### src/rtl/gray_step_arbiter_pkg.sv
`default_nettype none
// +----------------------------------------------------------------------+
// | gray_step_arbiter_pkg : shared state encoding and Gray constants     |
// | Rev 1.0                                                              |
// +----------------------------------------------------------------------+
package gray_step_arbiter_pkg;

  typedef enum logic [1:0] {
    ST_IDLE  = 2'd0,
    ST_CLEAR = 2'd1,
    ST_RUN   = 2'd2,
    ST_DONE  = 2'd3
  } state_t;

  // Counter value whose next step rolls back to 000.
  localparam logic [2:0] GRAY_WRAP = 3'b100;

  // Step order of the external counter; element 0 is the cleared value.
  localparam logic [7:0][2:0] GRAY_SEQ = {
    3'b100, 3'b101, 3'b111, 3'b110, 3'b010, 3'b011, 3'b001, 3'b000
  };

  function automatic logic [2:0] gray_next(input logic [2:0] v);
    logic [2:0] r;
    r = GRAY_SEQ[0];
    for (int i = 0; i < 8; i++) begin
      if (GRAY_SEQ[3'(i)] == v) r = GRAY_SEQ[3'(i + 1)];
    end
    return r;
  endfunction

endpackage
`default_nettype wire

### src/rtl/gray_step_arbiter_rr_pick.sv
`default_nettype none
// +----------------------------------------------------------------------+
// | gray_rr_pick : round-robin winner search starting at a pointer       |
// | Rev 1.0                                                              |
// +----------------------------------------------------------------------+
module gray_rr_pick #(
  parameter int NUM_REQ = 4,
  parameter int PTR_W   = 2
) (
  input  logic [NUM_REQ-1:0] req,
  input  logic [PTR_W-1:0]   ptr,
  output logic [NUM_REQ-1:0] winner,
  output logic [PTR_W-1:0]   winner_idx,
  output logic               valid
);

  localparam int SUM_W = PTR_W + 1;

  logic [SUM_W-1:0] pos;

  // ptr < NUM_REQ and offset < NUM_REQ, so one subtraction wraps the sum.
  always_comb begin
    winner     = '0;
    winner_idx = '0;
    valid      = 1'b0;
    pos        = '0;
    for (int i = 0; i < NUM_REQ; i++) begin
      pos = {1'b0, ptr} + SUM_W'(i);
      if (pos >= SUM_W'(NUM_REQ)) pos = pos - SUM_W'(NUM_REQ);
      if (!valid && req[pos[PTR_W-1:0]]) begin
        valid                   = 1'b1;
        winner_idx              = pos[PTR_W-1:0];
        winner[pos[PTR_W-1:0]]  = 1'b1;
      end
    end
  end

endmodule
`default_nettype wire

### src/rtl/gray_step_arbiter.sv
`default_nettype none
// +----------------------------------------------------------------------+
// | gray_step_arbiter : round-robin owner of a shared 3-bit Gray counter |
// | Rev 1.0                                                              |
// +----------------------------------------------------------------------+
module gray_step_arbiter
  import gray_step_arbiter_pkg::*;
#(
  parameter int NUM_REQ = 4,
  parameter int LEN_W   = 3
) (
  input  logic                     Clk,
  input  logic                     Reset,
  input  logic [NUM_REQ-1:0]       Req,
  input  logic [NUM_REQ-1:0]       Clr,
  input  logic [NUM_REQ*LEN_W-1:0] Len,
  output logic [NUM_REQ-1:0]       Grant,
  output logic [NUM_REQ-1:0]       Done,
  output logic [2:0]               Result,
  output logic                     Wrapped,
  output logic                     Busy,
  output logic                     Cnt_En,
  output logic                     Cnt_Reset,
  input  logic [2:0]               Cnt_Value
);

  localparam int PTR_W = $clog2(NUM_REQ);

  state_t             state_q, state_d;
  logic [PTR_W-1:0]   ptr_q, ptr_d;
  logic [PTR_W-1:0]   owner_q, owner_d;
  logic [LEN_W-1:0]   remaining_q, remaining_d;
  logic               wrap_acc_q, wrap_acc_d;
  logic               wrapped_q, wrapped_d;
  logic [2:0]         result_q, result_d;
  logic [NUM_REQ-1:0] grant_q, grant_d;
  logic [NUM_REQ-1:0] done_q, done_d;

  logic [NUM_REQ-1:0] pick_winner;
  logic [PTR_W-1:0]   pick_idx;
  logic               pick_valid;
  logic [LEN_W-1:0]   len_sel;
  logic               clr_sel;

  gray_rr_pick #(
    .NUM_REQ (NUM_REQ),
    .PTR_W   (PTR_W)
  ) u_pick (
    .req        (Req),
    .ptr        (ptr_q),
    .winner     (pick_winner),
    .winner_idx (pick_idx),
    .valid      (pick_valid)
  );

  always_comb begin
    len_sel = '0;
    for (int i = 0; i < NUM_REQ; i++) begin
      if (pick_winner[i]) len_sel = Len[i*LEN_W +: LEN_W];
    end
    clr_sel = |(Clr & pick_winner);
  end

  always_comb begin
    state_d     = state_q;
    ptr_d       = ptr_q;
    owner_d     = owner_q;
    remaining_d = remaining_q;
    wrap_acc_d  = wrap_acc_q;
    wrapped_d   = wrapped_q;
    result_d    = result_q;
    grant_d     = grant_q;
    done_d      = '0;
    case (state_q)
      ST_IDLE: begin
        if (pick_valid) begin
          owner_d     = pick_idx;
          remaining_d = len_sel;
          wrap_acc_d  = 1'b0;
          grant_d     = pick_winner;
          state_d     = clr_sel ? ST_CLEAR : ST_RUN;
        end
      end
      ST_CLEAR: state_d = ST_RUN;
      ST_RUN: begin
        if (Cnt_Value == GRAY_WRAP) wrap_acc_d = 1'b1;
        if (remaining_q == '0) state_d = ST_DONE;
        else                   remaining_d = remaining_q - 1'b1;
      end
      ST_DONE: begin
        // Published flags stay stable until the next burst completes.
        result_d  = Cnt_Value;
        wrapped_d = wrap_acc_q;
        done_d    = grant_q;
        grant_d   = '0;
        ptr_d     = (owner_q == PTR_W'(NUM_REQ - 1)) ? '0 : owner_q + 1'b1;
        state_d   = ST_IDLE;
      end
      default: state_d = ST_IDLE;
    endcase
  end

  always_ff @(posedge Clk or posedge Reset) begin
    if (Reset) begin
      state_q     <= ST_IDLE;
      ptr_q       <= '0;
      owner_q     <= '0;
      remaining_q <= '0;
      wrap_acc_q  <= 1'b0;
      wrapped_q   <= 1'b0;
      result_q    <= '0;
      grant_q     <= '0;
      done_q      <= '0;
    end else begin
      state_q     <= state_d;
      ptr_q       <= ptr_d;
      owner_q     <= owner_d;
      remaining_q <= remaining_d;
      wrap_acc_q  <= wrap_acc_d;
      wrapped_q   <= wrapped_d;
      result_q    <= result_d;
      grant_q     <= grant_d;
      done_q      <= done_d;
    end
  end

  assign Grant     = grant_q;
  assign Done      = done_q;
  assign Result    = result_q;
  assign Wrapped   = wrapped_q;
  assign Busy      = (state_q != ST_IDLE);
  assign Cnt_En    = (state_q == ST_RUN);
  // Combinational with Reset so the counter clears on every edge it is held.
  assign Cnt_Reset = Reset | (state_q == ST_CLEAR);

endmodule
`default_nettype wire
### config.mk
export PLATFORM = ihp-sg13g2
export DESIGN_NAME = gray_step_arbiter
export DESIGN_NICKNAME = d
export VERILOG_FILES = /design/src/rtl/gray_step_arbiter_pkg.sv /design/src/rtl/gray_step_arbiter_rr_pick.sv /design/src/rtl/gray_step_arbiter.sv
export SDC_FILE = /design/constraint.sdc
export NUM_CORES = 1
export LEC_CHECK = 0
export ABC_AREA = 1
export ABC_CLOCK_PERIOD_IN_PS = 2100
export BUFFER_PORTS_ARGS = -buffer_cell sg13g2_buf_2
export CORE_UTILIZATION = 51
export CTS_BUF_LIST = sg13g2_buf_2 sg13g2_buf_4 sg13g2_buf_8
export CTS_CLUSTER_SIZE = 7
export DETAILED_ROUTE_END_ITERATION = 10
export PLACE_DENSITY = 0.77
export SLEW_MARGIN = 5
export SYNTH_ARGS = -nofsm -noshare
export SYNTH_HDL_FRONTEND = slang
export SYNTH_SLANG_ARGS = --single-unit
### constraint.sdc
create_clock -name Clk -period 2.1 [get_ports Clk]
set_input_delay 0.21 -clock Clk [delete_from_list [all_inputs] [get_ports Clk]]
set_output_delay 0.21 -clock Clk [all_outputs]
set_load 0.01 [all_outputs]
==> flow_summary.json, run 1 <==
{
  "finalNonFillerCells": 253,
  "drc": 0,
  "grt_setup_unrepaired": "false",
  "vias_per_cell": 5.28,
  "place_inst": 246,
  "routabilityCongestion": 0.570,
  "relSlewSlack_pct": 89.8,
  "ant_nets": 0,
  "dpl-instance-area_sq_um": 2950,
  "numCtsBuffers": 5,
  "vias": 1335,
  "report.power.total_w": 0.00204,
  "criticalPathCategory": "register to register",
  "switchingPower_w": 0.000782,
  "io_buffers": 39,
  "drv_fanout": 0,
  "p_leak_nw": 127,
  "start_util_pct": 54.4,
  "avgSynthCellArea_sq_um": 13.0,
  "grt_max_degree": 9,
  "grt_first_pass_wirelength_um": 7730,
  "cap_violations": 0,
  "r2r_setup_slack_ns": 0.48,
  "netlist_instances": 203,
  "cts_htree_levels": 2,
  "drive_above_1_share_pct": 24.1,
  "p_clk_share_pct": 8.8,
  "drtIter0Drc": 52,
  "antenna_found_initial": 0,
  "cts_max_path_buffers": 2,
  "die_area_sq_um": 11500,
  "endpoint_kind": "register",
  "synth_area_sq_um": 2650,
  "pwr-share-seq_pct": 42.6,
  "ys_seq_area_share_pct": 40.7,
  "fin_crit_ns": 1.62,
  "dr_wl_metal3_um": 2330,
  "p_int_w": 0.00126,
  "gr-total-overflow": 0,
  "worst_ep_arrival_time_ns": 1.69,
  "grt_usage_pct": 6.15,
  "stdcell_area_sq_um": 3030,
  "postCtsHoldBufs": 0,
  "report.final.slew_viol_count": 0,
  "clock_skew_ns": 0.00354,
  "grt_pass1_vias": 1372,
  "cts_tree": "done",
  "swShare_pct": 38.3,
  "cts_resized": 0,
  "hold_path_class": "primary input to register",
  "fmax_ghz": 0.619,
  "clk_latency_ns": 0.19,
  "fin_crit_sh_pct": 77.0,
  "nWellTaps": 0,
  "cts_root_buf": "buf_4",
  "start_kind": "register",
  "synth_nets": 228,
  "worst_ir_drop_vdd_v": 0.00447,
  "setup_viol": 0,
  "cts.sinks": 22,
  "synth_seq_cells": 22,
  "clk_pin_slew_ns": 0.04,
  "core_sq_um": 4870,
  "post_drt_wl_per_cell_um": 19.2,
  "tns_ns": 0,
  "final_hold_viol_count": 0,
  "worst_pin_slew_ns": 0.256,
  "syn_to_final_growth_pct": 14.5,
  "final_core_util_pct": 62.3,
  "routed-wl-metal4_um": 28,
  "ioPinCount": 40,
  "dp_hpwl_um": 4010,
  "totalWireLength_um": 4860,
  "status": "finished, final reports clean",
  "drt_first_pass_iters": 4,
  "metal2_length_um": 2510,
  "yosysUniqueCellTypes": 25,
  "powerDensity_nw_per_um2": 674,
  "cts_setup_buffers": 0,
  "antennaDiodeCount": 0,
  "die_h_um": 107,
  "power_frac_comb_pct": 48.7,
  "fp.dieW_um": 107,
  "worstPathRequired_ns": 2.18,
  "nets": 278,
  "cp_max_fo": 6,
  "yosysWarnings": 1,
  "num_rows": 18
}
registers in the layout, indices dropped and copies added, names as in the netlist:
register     flops
Done             4
Grant            4
Result           3
remaining_q      3
owner_q          2
ptr_q            2
state_q          2
Wrapped          1
wrap_acc_q       1
cells by family after synthesis:
family                 after synthesis  synth area share [%]
AO/OA/AOI/OAI                       24                  8.43
XOR/XNOR                             3                  1.64
AND/OR/NAND/NOR                    122                  37.6
multiplexers                         2                  1.37
flip-flops                          22                  40.7
buffers and inverters               30                  10.2
metal layers:
| metal | GRT usage (%) | vias to the layer above | part of all wire [%] |
|---|---|---|---|
| Metal1 | - | 758 | - |
| Metal3 | 10.9 | 10 | 48 |
| Metal5 | 0 | - | 0 |
| Metal4 | 0 | 0 | 0.58 |
| Metal2 | 14.1 | 567 | 52 |
cells in the mapped netlist:
library cell   n  area (sq um)
inv_2          2          14.5
mux2_1         2          36.3
and2_1         1          9.07
xor2_1         1          14.5
buf_16         2          90.7
buf_1          1          7.26
inv_1         23           125
buf_4          1          14.5
a21oi_2        1          14.5
xnor2_1        2          29.0
nand2_1       60           435
nand3_1       17           154
nand4_1        3          32.7
nor3_2         1          16.3
a21oi_1        9          81.6
nand2b_1       1          9.07
nor3_1         2          18.1
inv_8          1          18.1
nor2_2         4          43.5
nor2b_2        2          25.4
nor2_1        21           152
nor2b_1        5          45.4
nand2_2        5          54.4
o21ai_1       14           127
dfrbpq_1      22          1080
critical path, stage by stage (launching register included):
cell and delay [ns]:
dfrbpq_1 0.20, buf_2 0.14, inv_8 0.04, buf_1 0.13, nand2_1 0.07, nand2_1 0.04, nand2_1 0.10, nand2_1 0.11
nor3_2 0.06, nor2_2 0.05, nand3_1 0.23, nand2_1 0.08, nand2_1 0.06, nor2b_1 0.07, nand2_1 0.06, nand3_1 0.04
nand2_1 0.04
per-stage QoR:
| stage | hold WS (ns) | setup slack (ns) |
|---|---|---|
| finish | 0.218 | 0.484 |
| global route | 0.209 | 0.310 |
| CTS | 0.209 | 0.507 |
| detailed placement | 0.275 | 0.521 |
| global placement | 0.272 | 0.539 |
| floorplan | 0.278 | 0.885 |
power groups by stage:
stage          combinational (W)  clock [W]  sequential, W
3_3_place_gp            0.000984          0       0.000874
2_1_floorplan           0.000801          0       0.000873
6_report                0.000995   0.000179       0.000870
3_5_place_dp            0.000986          0       0.000878
5_1_grt                  0.00112   0.000204       0.000886
4_1_cts                 0.000991   0.000186       0.000871
layout by cell type (no fill, tap or decap):
cell,Yosys,layout
nor3_1,2,2
nor2_2,4,4
inv_8,1,1
nand4_1,3,3
mux2_1,2,2
a21oi_1,9,9
xnor2_1,2,2
nand2b_1,1,1
and2_1,1,1
dfrbpq_1,22,22
buf_4,1,5
inv_1,23,25
nand2_2,5,5
inv_2,2,2
nand3_1,17,17
buf_1,1,7
o21ai_1,14,14
xor2_1,1,1
nor2b_1,5,5
a21oi_2,1,1
nor2_1,21,21
nand2_1,60,60
buf_2,0,40
nor3_2,1,1
nor2b_2,2,2
layout make-up:
class                           instances  area (sq um)
Timing Repair Buffer                   47           414
Clock buffer                            5          72.6
Sequential cell                        22          1080
Clock inverter                          2          10.9
Multi-Input combinational cell        151          1300
Inverter                               26           158
Fill cell                             283          1830
final timing paths:
path | endpoint | startpoint | cells past startpoint
worst min register to register | Done[1] | Grant[1] | 1
worst min-delay path | Result[0] | Cnt_Value[0] | 3
worst max-delay path | remaining_q[0] | ptr_q[0] | 16
worst max register to register | remaining_q[0] | ptr_q[0] | 16
max in group asynchronous | Grant[1] | Reset | 3
min in group asynchronous | Result[2] | Reset | 2
Note: power is estimated with default switching activity, not from simulation.
==> inputs of run 2 (changes only) <==
--- a/config.mk
+++ b/config.mk
@@ -5,14 +5,14 @@
 export SDC_FILE = /design/constraint.sdc
 export NUM_CORES = 1
 export LEC_CHECK = 0
-export ABC_AREA = 1
-export ABC_CLOCK_PERIOD_IN_PS = 2100
+export ABC_AREA = 0
+export ABC_CLOCK_PERIOD_IN_PS = 1500
 export BUFFER_PORTS_ARGS = -buffer_cell sg13g2_buf_2
 export CORE_UTILIZATION = 51
 export CTS_BUF_LIST = sg13g2_buf_2 sg13g2_buf_4 sg13g2_buf_8
 export CTS_CLUSTER_SIZE = 7
 export DETAILED_ROUTE_END_ITERATION = 10
-export PLACE_DENSITY = 0.77
+export PLACE_DENSITY = 0.79
 export SLEW_MARGIN = 5
 export SYNTH_ARGS = -nofsm -noshare
 export SYNTH_HDL_FRONTEND = slang
==> constraint.sdc (replaced) <==
create_clock -name Clk -period 1.5 [get_ports Clk]
set_input_delay 0.15 -clock Clk [delete_from_list [all_inputs] [get_ports Clk]]
set_output_delay 0.15 -clock Clk [all_outputs]
set_load 0.01 [all_outputs]
==> run 2 against run 1 <==
  * Area after synthesis fell by 17%
  * Core utilization fell by 0.28 points
  * Synthesized cell count fell by 34%
  * Non-clock buffer count rose by 2
  * First-iteration DRC count rose by 110%
  * Clock-buffer cell count did not move
  * Via count fell by 14%
  * Combinational power fell by 23%
  * Clock skew rose by 0.0018 ns
  * Clock power rose by 3%
  * Critical endpoint unchanged
  * Largest cell class is now flip-flops and latches
  * Highest routed layer unchanged
==> flow_summary.json, run 2 <==
{
  "status": "finished, final reports clean",
  "start_util_pct": 52.5,
  "clock_skew_ns": 0.00532,
  "antennaDiodeCount": 0,
  "synth.top_cells.by_count": "dfrbpq_1 (22), o21ai_1 (16), inv_1 (15)",
  "fp.dieW_um": 101,
  "drtIter0Drc": 111,
  "max_stage_delay_ns": 0.27,
  "grt_setup_unrepaired": "false",
  "num_rows": 17,
  "reg2regPathDepth": 6,
  "antenna_found_initial": 0,
  "routed-wl-metal4_um": 155,
  "worst_ep_arrival_time_ns": 1.36,
  "cts_tree": "done",
  "die_h_um": 101,
  "synth_area_leaders": "dfrbpq_1 (49%), o21ai_1 (6.6%), a221oi_1 (5.9%)",
  "worstPathRequired_ns": 1.57,
  "synth_top_cell_area_share_pct": 48.9,
  "nets": 209,
  "synth-main-ff-cell": "dfrbpq_1",
  "cts_htree_levels": 2,
  "yosysMostFrequentCell": "dfrbpq_1",
  "drc": 0,
  "routabilityCongestion": 0.520,
  "cap_violations": 0,
  "drive_above_1_share_pct": 25.5,
  "rr_endpoint": "remaining_q[0]",
  "vias_per_cell": 6.24,
  "powerDensity_nw_per_um2": 840,
  "fin_crit_sh_pct": 85.8,
  "totalWireLength_um": 4680,
  "fillers": 227,
  "synth_seq_cells": 22,
  "vias": 1149,
  "synth_area_sq_um": 2200,
  "grt_pass1_vias": 1180,
  "hold_path_class": "primary input to register",
  "dpl-instance-area_sq_um": 2550,
  "min_to": "Result[0]",
  "numCtsBuffers": 5,
  "tns_ns": 0,
  "hold_start": "Cnt_Value[0]",
  "cts_setup_buffers": 0,
  "relSlewSlack_pct": 87.1,
  "grt_max_degree": 9,
  "worst_ir_drop_vdd_v": 0.00372,
  "nWellTaps": 0,
  "synth_nets": 158,
  "r2r-start": "ptr_q[1]",
  "crit_slowest_cell": "dfrbpq_1",
  "endpoint_kind": "register",
  "clk_latency_ns": 0.19,
  "cts.sinks": 22,
  "metal2_length_um": 2690,
  "grt_first_pass_wirelength_um": 7410,
  "clk_pin_slew_ns": 0.06,
  "report.final.slew_viol_count": 0,
  "r2r_setup_slack_ns": 0.21,
  "p_leak_nw": 111,
  "drt_first_pass_iters": 4,
  "cp_max_fo": 7,
  "die_area_sq_um": 10100,
  "cts_max_path_buffers": 2,
  "worstPathCellList": "buf_2, nor2_1, a221oi_1, nor2_1, a221oi_1, o21ai_1",
  "avgSynthCellArea_sq_um": 16.6,
  "ant_nets": 0,
  "gr-total-overflow": 0,
  "start_kind": "register",
  "io_buffers": 39,
  "postCtsHoldBufs": 0,
  "post_drt_wl_per_cell_um": 25.5,
  "min_path_cells": 2,
  "cts_resized": 0,
  "fin_crit_ns": 1.29,
  "netlist_instances": 133,
  "drv_fanout": 0,
  "yosysWarnings": 1,
  "criticalPathCategory": "register to register",
  "dr_wl_metal3_um": 1830,
  "final_cell_mix": "buf_2 (46), dfrbpq_1 (22), inv_1 (17)",
  "timing.hold.ws_ns": 0.158,
  "ys_seq_area_share_pct": 48.9,
  "grt_usage_pct": 6.78,
  "stdcell_area_sq_um": 2600,
  "yosysUniqueCellTypes": 26,
  "core_sq_um": 4190,
  "dp_hpwl_um": 3910,
  "fmax_ghz": 0.777,
  "layout_commonest_cell": "buf_2",
  "worst_pin_slew_ns": 0.322,
  "cts_root_buf": "buf_2",
  "ioPinCount": 40,
  "syn_to_final_growth_pct": 18.1,
  "setup_viol": 0,
  "synth_top_area_cell": "dfrbpq_1",
  "final_hold_viol_count": 0
}
==> run 2: metrics by stage <==
stage               setup slack, ns  instances  util [%]  total power, W
finish                        0.213        184      62.0         0.00219
global route                 0.0620        184      62.0         0.00232
CTS                           0.236        184      62.0         0.00219
detailed placement            0.287        177      60.7         0.00201
global placement              0.345        177      60.7         0.00197
floorplan                     0.531        133         -         0.00174
==> run 2: power by group <==
group          internal [W]  switching (W)
combinational      0.000346       0.000425
sequential          0.00112       0.000116
clock             0.0000705       0.000113
==> run 2: critical path, delay by kind of cell, from the launching register on <==
| kind | cells | cell delay, ns |
|---|---|---|
| AOI/OAI and AO/OA | 3 | 0.51 |
| DFF | 1 | 0.27 |
| and+or+nand+nor | 2 | 0.24 |
| buffers and inverters | 1 | 0.15 |
==> run 2: cell families after synthesis <==
| logic type | count (synthesis) | share of synthesized area (%) |
|---|---|---|
| buffers and inverters | 20 | 7.66 |
| and+or+nand+nor | 46 | 19.2 |
| xor gates and xnor gates | 1 | 0.659 |
| AOI/OAI and AO/OA | 38 | 18.6 |
| muxes | 6 | 4.94 |
| DFF | 22 | 48.9 |
==> run 2: metal layers <==
layer / track usage, % / vias up / share of wire, %
Metal5: 0 / - / 0
Metal4: 0.199 / 0 / 3.3
Metal3: 9.46 / 35 / 39
Metal2: 18.7 / 517 / 58
Metal1: - / 597 / -
==> run 2: cell type report <==
cell class	count	area [sq um]	share of cell area, %
multi-input cells	91	956	36.8
inverters	15	81.6	3.14
clock inverters	2	10.9	0.418
repair buffers	49	430	16.5
flip-flops and latches	22	1080	41.4
clock buffers	5	45.4	1.74
==> run 2: how the worst max path moves through the flow <==
stage | startpoint | to | slack, ns | cells after the start
after global routing | ptr_q[1] | remaining_q[0] | 0.06 | 6
after global placement | ptr_q[1] | remaining_q[0] | 0.35 | 6
final | ptr_q[1] | remaining_q[0] | 0.21 | 6
after floorplan | Req[2] | remaining_q[2] | 0.53 | 6
after CTS | ptr_q[1] | remaining_q[0] | 0.24 | 6
after detailed placement | Req[3] | state_q[1] | 0.29 | 7
